[src/rtl/bit_index_scanner.sv]
// Accepts a WIDTH-bit request vector and emits the index of each set bit, one beat at a time.
// Latency: first beat one cycle after acceptance; K set bits take K beats (one beat for an all-zero vector).
// Backpressure: out_ready low holds the current beat stable; in_ready is low for the whole scan.
// Build option: define BIT_SCAN_MSB_FIRST_EN to emit indices highest-first instead of lowest-first.
module bit_index_scanner #(
  parameter int WIDTH = 8
) (
  input  logic                       clk,
  input  logic                       rst,
  input  logic                       in_valid,
  output logic                       in_ready,
  input  logic [WIDTH-1:0]           in_vec,
  output logic                       out_valid,
  input  logic                       out_ready,
  output logic [$clog2(WIDTH)-1:0]   out_idx,
  output logic                       out_last,
  output logic                       out_zero,
  output logic                       busy
);

  localparam int IDX_W = $clog2(WIDTH);

  typedef enum logic {
    IDLE = 1'b0,
    SCAN = 1'b1
  } state_t;

  state_t           state;
  state_t           state_nxt;
  logic [WIDTH-1:0] pending;
  logic [WIDTH-1:0] pending_nxt;
  logic             zero_flag;
  logic             zero_flag_nxt;
  logic [IDX_W-1:0] scan_idx;
  logic             single_bit;
  logic             in_fire;
  logic             out_fire;

  // Pick the bit to emit next; later loop iterations take priority, so the loop direction sets the order.
  always_comb begin
    scan_idx = '0;
`ifdef BIT_SCAN_MSB_FIRST_EN
    for (int i = 0; i < WIDTH; i++) begin
      if (pending[i]) scan_idx = IDX_W'(i);
    end
`else
    for (int i = WIDTH - 1; i >= 0; i--) begin
      if (pending[i]) scan_idx = IDX_W'(i);
    end
`endif
  end

  // At most one bit left means the current beat is the final one (also true for an all-zero vector).
  assign single_bit = ((pending & (pending - WIDTH'(1))) == '0);

  // Handshake and outputs depend only on registered state; in_ready is additionally masked by reset.
  assign in_ready  = (state == IDLE) && !rst;
  assign out_valid = (state == SCAN);
  assign busy      = (state == SCAN);
  assign out_idx   = out_valid ? scan_idx : '0;
  assign out_last  = out_valid && single_bit;
  assign out_zero  = out_valid && zero_flag;
  assign in_fire   = in_valid && in_ready;
  assign out_fire  = out_valid && out_ready;

  // Next-state: load a vector in IDLE, retire one set bit per accepted beat in SCAN.
  always_comb begin
    state_nxt     = state;
    pending_nxt   = pending;
    zero_flag_nxt = zero_flag;
    case (state)
      IDLE: begin
        if (in_fire) begin
          pending_nxt   = in_vec;
          zero_flag_nxt = (in_vec == '0);
          state_nxt     = SCAN;
        end
      end
      SCAN: begin
        if (out_fire) begin
          pending_nxt = pending & ~(WIDTH'(1) << scan_idx);
          if (single_bit) begin
            state_nxt     = IDLE;
            zero_flag_nxt = 1'b0;
          end
        end
      end
      default: begin
        state_nxt = IDLE;
      end
    endcase
  end

  // State registers with synchronous reset; a reset mid-scan drops the pending vector.
  always_ff @(posedge clk) begin
    if (rst) begin
      state     <= IDLE;
      pending   <= '0;
      zero_flag <= 1'b0;
    end else begin
      state     <= state_nxt;
      pending   <= pending_nxt;
      zero_flag <= zero_flag_nxt;
    end
  end

endmodule

[config.mk]
export PLATFORM = asap7
export DESIGN_NAME = bit_index_scanner
export DESIGN_NICKNAME = d
export VERILOG_FILES = /design/src/rtl/bit_index_scanner.sv
export SDC_FILE = /design/constraint.sdc
export NUM_CORES = 1
export LEC_CHECK = 0
export BUFFER_PORTS_ARGS = -buffer_cell BUFx3_ASAP7_75t_R
export CELL_PAD_IN_SITES_DETAIL_PLACEMENT = 0
export CELL_PAD_IN_SITES_GLOBAL_PLACEMENT = 2
export CORE_ASPECT_RATIO = 1.75
export CORE_MARGIN = 2
export CORE_UTILIZATION = 34
export CORNER = TC
export CTS_CLUSTER_DIAMETER = 5
export DETAILED_ROUTE_END_ITERATION = 8
export GPL_ROUTABILITY_DRIVEN = 0
export PLACE_DENSITY_LB_ADDON = 0.1
export SETUP_SLACK_MARGIN = 5.0
export SLEW_MARGIN = 40
export SYNTH_ARGS = -nofsm -noshare
export SYNTH_HDL_FRONTEND = slang
export SYNTH_SLANG_ARGS = --single-unit
export TNS_END_PERCENT = 50
[constraint.sdc]
# times in ps, capacitances in fF
create_clock -name clk -period 400 [get_ports clk]
set_input_delay 80 -clock clk [delete_from_list [all_inputs] [get_ports clk]]
set_output_delay 80 -clock clk [all_outputs]
set_load 1 [all_outputs]
==> impl_metrics.tcl, run 1 <==
set metrics [dict create \
    crit_path_cell_trace "AND4x2 -> AO32x1 -> OAI21x1 -> NOR2x1 -> BUFx3" \
    max_freq_ghz 3.002 \
    drive_gt1_share_pct 36.54 \
    synth_cell_types 22 \
    p_leak_nw 10.81 \
    dp_hpwl_um 198.7 \
    cts-resized-gates 0 \
    min_path_type "primary input to flop" \
    rsz0062_at_grt "false" \
    tightest_slew_ps 89.03 \
    post-place-cells 150 \
    cp.required_ps 320 \
    cts_setup_buffers 0 \
    status "completed" \
    syn_area_um2 9.667 \
    clock_sinks 10 \
    cap_violations 0 \
    setup_ws_ps 66.90 \
    fillers 178 \
    cts-root-buf "BUFx2" \
    end_kind "output port" \
    clockBufferDepth 2 \
    dpl_worst_slack_ps 115.1 \
    dieArea_um2 88.76 \
    grt_pass1_vias 844 \
    dr.first_iter.drc_count 15 \
    ys_seq_area_share_pct 30.17 \
    via_count 791 \
    htree_levels 1 \
    io_pins 20 \
    clock_skew_ps 2.435 \
    path_buf_inv 1 \
    grt_first_pass_wirelength_um 372 \
    initial_core_util_pct 36.33 \
    critical-path-max-stage-delay_ps 77 \
    cts_tree "done" \
    coreArea_um2 26.61 \
    wire_per_inst_um 1.481 \
    grt_usage_pct 3.233 \
    portBuffers 19 \
    design_power_total_w 0.00008178 \
    setup_viol 0 \
    crit_path_top_delay_cell "DFFHQNx1" \
    worst_setup_hold_path_clk_slew_ps 21 \
    clk_latency_ps 40 \
    cts_hold_buf 0 \
    postRouteAntennaNets 0 \
    start_kind "flop" \
    route.detailed.drc 0 \
    relSlewSlack_pct 72.18 \
    finalNetCount 117 \
    layout.cells.non_filler 154 \
    syn_nets 96 \
    yosys_register_bits 10 \
    crit_type "flop to output port" \
    powerDensity_nw_per_um2 6352 \
    rows 25 \
    worst_hold_slack_ps 55.59 \
    setup-tns-final_ps 0 \
    grt_max_degree 11 \
    dieWidth_um 8.030 \
    period_share_pct 83.27 \
    via_per_inst 5.136 \
    synth_cells 84 \
    mostFrequentLayoutCell "BUFx3" \
    firstDrtPassIters 2 \
    ir_drop_mv 1.093 \
    yosysWarnings 1 \
    postRouteWirelength_um 228 \
    cp.arrival_ps 253 \
    syn_to_final_growth_pct 33.18 \
    dieHeight_um 11.05 \
    antenna_cells 0 \
    final_cell_mix "BUFx3, INVx1, DFFHQNx1" \
    numCtsBuffers 3 \
    hold_viol 0 \
    avgSynthCellArea_um2 0.1151 \
    crit_fanout 7 \
    drv_slew 0 \
    cp_top_family "flip-flops" \
    fin_crit_ps 333.1 \
    overflow 0 \
]
## final timing paths
check / depth (start not counted) / end / slack (ps) / startpoint
worst max-delay path: 5 / out_last / 67 / pending[2]
worst min-delay path: 2 / pending[6] / 56 / rst
worst max register to register: 5 / busy / 145 / pending[2]
worst min register to register: 2 / zero_flag / 71 / zero_flag
## sequential cells by signal (all words and copies together) (netlist names)
name,cells
pending,8
busy,1
zero_flag,1
## cell usage after synthesis, drive strengths merged
| library cell | n | area (um2) |
|---|---|---|
| OAI22 | 1 | 0.1458 |
| BUF | 4 | 0.3353 |
| OR4 | 2 | 0.2041 |
| INV | 11 | 0.4811 |
| DFFHQN | 10 | 2.916 |
| AND4 | 2 | 0.2187 |
| OA21 | 2 | 0.2041 |
| OR3 | 2 | 0.1750 |
| AO32 | 3 | 0.3499 |
| NAND2 | 6 | 0.5249 |
| AND3 | 7 | 0.6124 |
| AO22 | 2 | 0.2624 |
| NOR2 | 5 | 0.4374 |
| AO21 | 7 | 0.6124 |
| AOI21 | 3 | 0.3499 |
| OAI21 | 5 | 0.5832 |
| MAJ | 2 | 0.2624 |
| AND2 | 6 | 0.5249 |
| OR5 | 1 | 0.1166 |
| OA211 | 3 | 0.3499 |
## worst reg2reg max path, stage delays in order (launching register included)
cell and delay (ps):
DFFHQNx1 77, AND4x2 55, AO32x1 32, OAI21x1 16
OR3x1 35, OA211x2 38
## through the flow
stage	cell area [um2]	util, %
floorplan	9.667	-
global placement	12.54	47.12
detailed placement	12.54	47.12
CTS	12.87	48.38
global route	12.87	48.38
finish	12.87	48.38
## cells by family (layout without fill, tap and decap cells)
kind of cell	Yosys count	after routing	share of synthesized area, %
compound gates	26	26	29.56
fa+ha+maj	2	2	2.715
buf+inv	15	35	8.446
flops	10	10	30.17
simple gates	31	31	29.11
## where the power goes
group / internal (W) / switching (W) / total (W) / leakage (nW)
Clock: 0.0000122 / 0.0000106 / 0.0000229 / 0.341
Sequential: 0.0000318 / 0.00000324 / 0.0000351 / 2.23
Combinational: 0.0000127 / 0.0000111 / 0.0000238 / 8.24
Total: 0.0000568 / 0.0000250 / 0.0000818 / 10.8
## layer usage
metal	routed length, um	part of all wire (%)	GRT usage (%)
M6	0	0	0
M4	20	8.8	1.936
M7	0	0	0
M3	118	52	7.012
M5	7	3.1	1.364
M2	81	36	5.368
## area by class of cell
cell class / instances / area, um2 / area share [%]
clock buffer: 4 / 0.3353 / 2.605
sequential: 10 / 2.916 / 22.65
inverter: 11 / 0.4811 / 3.737
timing repair buffer: 20 / 1.750 / 13.59
tap: 50 / 1.458 / 11.33
multi-input combinational: 59 / 5.934 / 46.09
Power figures use the tool's default switching activity.
==> run 2, diff against run 1 <==
--- a/config.mk
+++ b/config.mk
@@ -10,7 +10,7 @@
 export CELL_PAD_IN_SITES_GLOBAL_PLACEMENT = 2
 export CORE_ASPECT_RATIO = 1.75
 export CORE_MARGIN = 2
-export CORE_UTILIZATION = 34
+export CORE_UTILIZATION = 28
 export CORNER = TC
 export CTS_CLUSTER_DIAMETER = 5
 export DETAILED_ROUTE_END_ITERATION = 8
==> constraint.sdc (replaced) <==
# times in ps, capacitances in fF
create_clock -name clk -period 290 [get_ports clk]
set_input_delay 58 -clock clk [delete_from_list [all_inputs] [get_ports clk]]
set_output_delay 58 -clock clk [all_outputs]
set_load 1 [all_outputs]
==> impl_metrics.tcl, run 2 (synthesis gave the netlist of run 1 again) <==
set metrics [dict create \
    postRouteAntennaNets 0 \
    cp.arrival_ps 227 \
    clockBufferDepth 2 \
    via_per_inst 5.194 \
    wire_per_inst_um 1.570 \
    largest_reg_flops 8 \
    grt_max_degree 11 \
    rsz0062_at_grt "true" \
    hold_viol 0 \
    fin_crit_ps 285.3 \
    overflow 0 \
    cts_tree "done" \
    grt_util_m3_pct 7.433 \
    rows 28 \
    postRouteWirelength_um 259 \
    clkPwrFrac_pct 21.9 \
    finalNetCount 123 \
    initial_core_util_pct 29.23 \
    relSlewSlack_pct 76.39 \
    crit_type "flop to output port" \
    period_share_pct 98.38 \
    dp_hpwl_um 217.1 \
    power_frac_comb_pct 34.6 \
    clock_sinks 10 \
    coreArea_um2 33.07 \
    p_switching_w 0.00003404 \
    grt_first_pass_wirelength_um 401 \
    final_cell_mix "BUFx3, INVx1, DFFHQNx1" \
    dieHeight_um 11.77 \
    p_leak_nw 11.63 \
    tightest_slew_ps 75.55 \
    powerDensity_nw_per_um2 8053 \
    cap_violations 0 \
    max_freq_ghz 3.505 \
    clk_latency_ps 39 \
    drt-m2-wl_um 78 \
    syn_to_final_growth_pct 39.36 \
    crit_fanout 6 \
    via_count 857 \
    largest_register "pending" \
    ir_drop_mv 1.335 \
    cts-root-buf "BUFx2" \
    busiest_layer "M3" \
    m4_usage_pct 1.778 \
    setup_ws_ps 4.709 \
    worst_setup_hold_path_clk_slew_ps 18 \
    dpl-instance-area_um2 12.98 \
    clock_skew_ps 2.228 \
    dr.first_iter.drc_count 48 \
    m2_usage_pct 4.878 \
    dieWidth_um 8.441 \
    switching_share_pct 31.37 \
    wl_m3_um 141 \
    setup-tns-final_ps 0 \
    end_kind "output port" \
    mostFrequentLayoutCell "BUFx3" \
    dieArea_um2 99.37 \
    drv_slew 0 \
    cp.required_ps 232 \
    io_pins 20 \
    grt_pass1_vias 869 \
    route.detailed.drc 0 \
    cts_hold_buf 0 \
    firstDrtPassIters 2 \
    route.m4.wl_um 21 \
    design_area_um2 13.47 \
    htree_levels 1 \
    p_seq_share_pct 43.6 \
    setup_viol 0 \
    status "completed" \
    start_kind "flop" \
    grt_usage_pct 3.311 \
    internal_power_w 0.00007444 \
    drive_gt1_share_pct 40.37 \
    portBuffers 19 \
    min_path_type "primary input to flop" \
    dpl_worst_slack_ps 39.90 \
    antenna_cells 0 \
    numCtsBuffers 3 \
]
[run 2: cell types whose count changed in the layout (fill, tap and decap cells not counted), sizes merged]
| cell | delta |
|---|---|
| BUF | +5 |
[run 2: layout make-up]
type,count,area (um2)
timing repair buffer,26,2.274
sequential,10,2.931
fill,193,19.60
tap,56,1.633
inverter,11,0.4811
clock buffer,3,0.2187
multi-input combinational,59,5.934
[run 2: routing by layer]
layer | vias up | part of all wire, %
M2 | 451 | 30
M4 | 15 | 8.1
M7 | - | 0
M3 | 44 | 54
M1 | 347 | -
M6 | 0 | 0
M5 | 0 | 6.6
[run 2: stage by stage]
stage | hold WS (ps) | power (W) | cells | util, %
4_1_cts | 35.10 | 0.0001090 | 165 | 40.70
5_1_grt | 33.16 | 0.0001124 | 165 | 40.74
6_report | 35.52 | 0.0001085 | 165 | 40.74
2_1_floorplan | 64.98 | 0.00007360 | 84 | -
3_5_place_dp | 72.18 | 0.00008485 | 159 | 39.24
3_3_place_gp | 72.35 | 0.00008491 | 159 | 39.24
[run 2: worst paths after layout]
kind               from  cells after the start  slack, ps         end
min reg2reg   zero_flag                      2         72   zero_flag
max reg2reg        busy                      5         52  pending[3]
max          pending[7]                      5          5    out_last
min                 rst                      2         36  pending[6]
[run 2: what timing repair did]
action / 4_1_cts / 5_1_grt
pin swaps: 2 / 1
gates resized for setup: 0 / 1
setup buffers: 3 / 0
endpoints found under the setup margin: 2 / 2
[run 2: worst max-delay path, stage by stage, from the launching register on]
cell      delay [ps]
DFFHQNx2          75
MAJx2             35
AO32x1            34
OAI21x1           12
NOR2x1            12
BUFx3             20
[run 2: power by group through the flow]
stage / Combinational [W] / Sequential (W) / Clock (W)
final: 0.0000375 / 0.0000473 / 0.0000237
after global routing: 0.0000394 / 0.0000474 / 0.0000256
after CTS: 0.0000380 / 0.0000472 / 0.0000238
after detailed placement: 0.0000360 / 0.0000488 / 0
after global placement: 0.0000361 / 0.0000488 / 0
after floorplan: 0.0000252 / 0.0000484 / 0
==> run 3, diff against run 2 <==
--- a/config.mk
+++ b/config.mk
@@ -16,6 +16,7 @@
 export DETAILED_ROUTE_END_ITERATION = 8
 export GPL_ROUTABILITY_DRIVEN = 0
 export PLACE_DENSITY_LB_ADDON = 0.1
+export REMOVE_ABC_BUFFERS = 1
 export SETUP_SLACK_MARGIN = 5.0
 export SLEW_MARGIN = 40
 export SYNTH_ARGS = -nofsm -noshare
==> impl_metrics.tcl, run 3 (synthesis gave the netlist of run 1 again) <==
set metrics [dict create \
    end_kind "output port" \
    min_path_type "primary input to flop" \
    route.detailed.drc 0 \
    clk_latency_ps 39 \
    worst_setup_hold_path_clk_slew_ps 19 \
    initial_core_util_pct 29.23 \
    crit_fanout 6 \
    finalNetCount 127 \
    cp-endpoint "out_idx[0]" \
    setup_viol 0 \
    regArea_um2 2.916 \
    p_leak_nw 12.32 \
    grt_usage_pct 3.297 \
    relSlewSlack_pct 76.67 \
    clock_sinks 10 \
    cp.required_ps 232 \
    cts-root-buf "BUFx2" \
    critical-path-max-stage-delay_ps 72 \
    tightest_slew_ps 74.65 \
    design_area_um2 13.81 \
    grt_pass1_vias 834 \
    antenna_cells 0 \
    clockBufferDepth 2 \
    overflow 0 \
    path_buf_inv 2 \
    cp_top_family "flip-flops" \
    setup_ws_ps 3.532 \
    dpl_worst_slack_ps 31.96 \
    htree_levels 1 \
    cp.depth 6 \
    multi_input_area_um2 5.934 \
    io_pins 20 \
    cts_tree "done" \
    largest_register "pending" \
    worst-r2r-setup-slack_ps 59 \
    crit_path_top_delay_cell "DFFHQNx1" \
    cpMostUsedCell "AO21x1" \
    rsz0062_at_grt "true" \
    via_count 835 \
    numCtsBuffers 3 \
    dieHeight_um 11.77 \
    start_kind "flop" \
    dp_hpwl_um 215.2 \
    fin_crit_ps 286.5 \
    r2r_cells 6 \
    postRouteWirelength_um 259 \
    firstDrtPassIters 2 \
    status "completed" \
    r2r-end "busy" \
    coreArea_um2 33.07 \
    mostFrequentLayoutCell "BUFx3" \
    clock_skew_ps 2.291 \
    crit_start "pending[6]" \
    drt-m2-wl_um 89 \
    powerDensity_nw_per_um2 7942 \
    r2r-start "pending[0]" \
    wire_per_inst_um 1.533 \
    crit_path_cell_trace "INVx1 -> OAI21x1 -> AO21x1 -> AO21x1 -> AND3x1 -> BUFx3" \
    cap_violations 0 \
    portBuffers 19 \
    final_cell_mix "BUFx3, INVx1, DFFHQNx1" \
    rows 28 \
    ir_drop_mv 1.318 \
    grt_first_pass_wirelength_um 404 \
    drv_slew 0 \
    hold_viol 0 \
    dieArea_um2 99.37 \
    wl_m3_um 136 \
    postRouteAntennaNets 0 \
    grt_max_degree 10 \
    max_freq_ghz 3.491 \
    crit_type "flop to output port" \
    route.m4.wl_um 27 \
    dpl-instance-area_um2 12.89 \
    syn_to_final_growth_pct 42.83 \
    dieWidth_um 8.441 \
    dr.first_iter.drc_count 10 \
    worst_hold_slack_ps 35.19 \
    via_per_inst 4.941 \
    cp.arrival_ps 228 \
    drive_gt1_share_pct 41.59 \
    fillers 195 \
    largest_reg_flops 8 \
    period_share_pct 98.78 \
]
run 3: how the worst min path moves through the flow:
stage                          from          to  slack, ps  cells past startpoint
final                           rst  pending[5]         35                      2
after global routing            rst  pending[6]         34                      2
after CTS                       rst  pending[6]         35                      2
after detailed placement  zero_flag   zero_flag         71                      2
after global placement    zero_flag   zero_flag         71                      2
after floorplan                 rst  pending[5]         53                      1
run 3: metal layers:
layer	GRT usage, %	share of wire, %	vias to the layer above
M6	0	0	0
M5	1.234	2.7	0
M4	2.032	10	8
M1	-	-	355
M7	0	0	-
M3	7.128	53	33
M2	5.584	34	439
run 3: power breakdown:
| part | switching (W) | total, W | leakage, nW | internal, W |
|---|---|---|---|---|
| logic | 0.0000184 | 0.0000393 | 9.88 | 0.0000208 |
| registers | 0.00000279 | 0.0000468 | 2.23 | 0.0000440 |
| clock network | 0.0000129 | 0.0000236 | 0.205 | 0.0000107 |
run 3: stage by stage:
step / power [W] / cells / setup TNS, ps / utilization [%]
2_1_floorplan: 0.00007157 / 80 / 0 / -
3_3_place_gp: 0.00008447 / 158 / 0 / 38.98
3_5_place_dp: 0.00008468 / 158 / 0 / 38.98
4_1_cts: 0.0001102 / 169 / 0 / 41.75
5_1_grt: 0.0001136 / 169 / -8.896 / 41.75
6_report: 0.0001097 / 169 / 0 / 41.75
run 3: layout make-up:
| cell class | count | area share, % |
|---|---|---|
| tap | 56 | 11.83 |
| clock buffer | 3 | 1.584 |
| inverter | 11 | 3.485 |
| sequential | 10 | 21.12 |
| multi-input combinational | 59 | 42.98 |
| timing repair buffer | 30 | 19.01 |
run 3: timing repair:
item	4_1_cts	5_1_grt
pin swaps	2	0
gates cloned	0	0
gates resized for setup	0	0
endpoints found under the setup margin	2	2
hold buffers	0	0
setup buffers	8	0
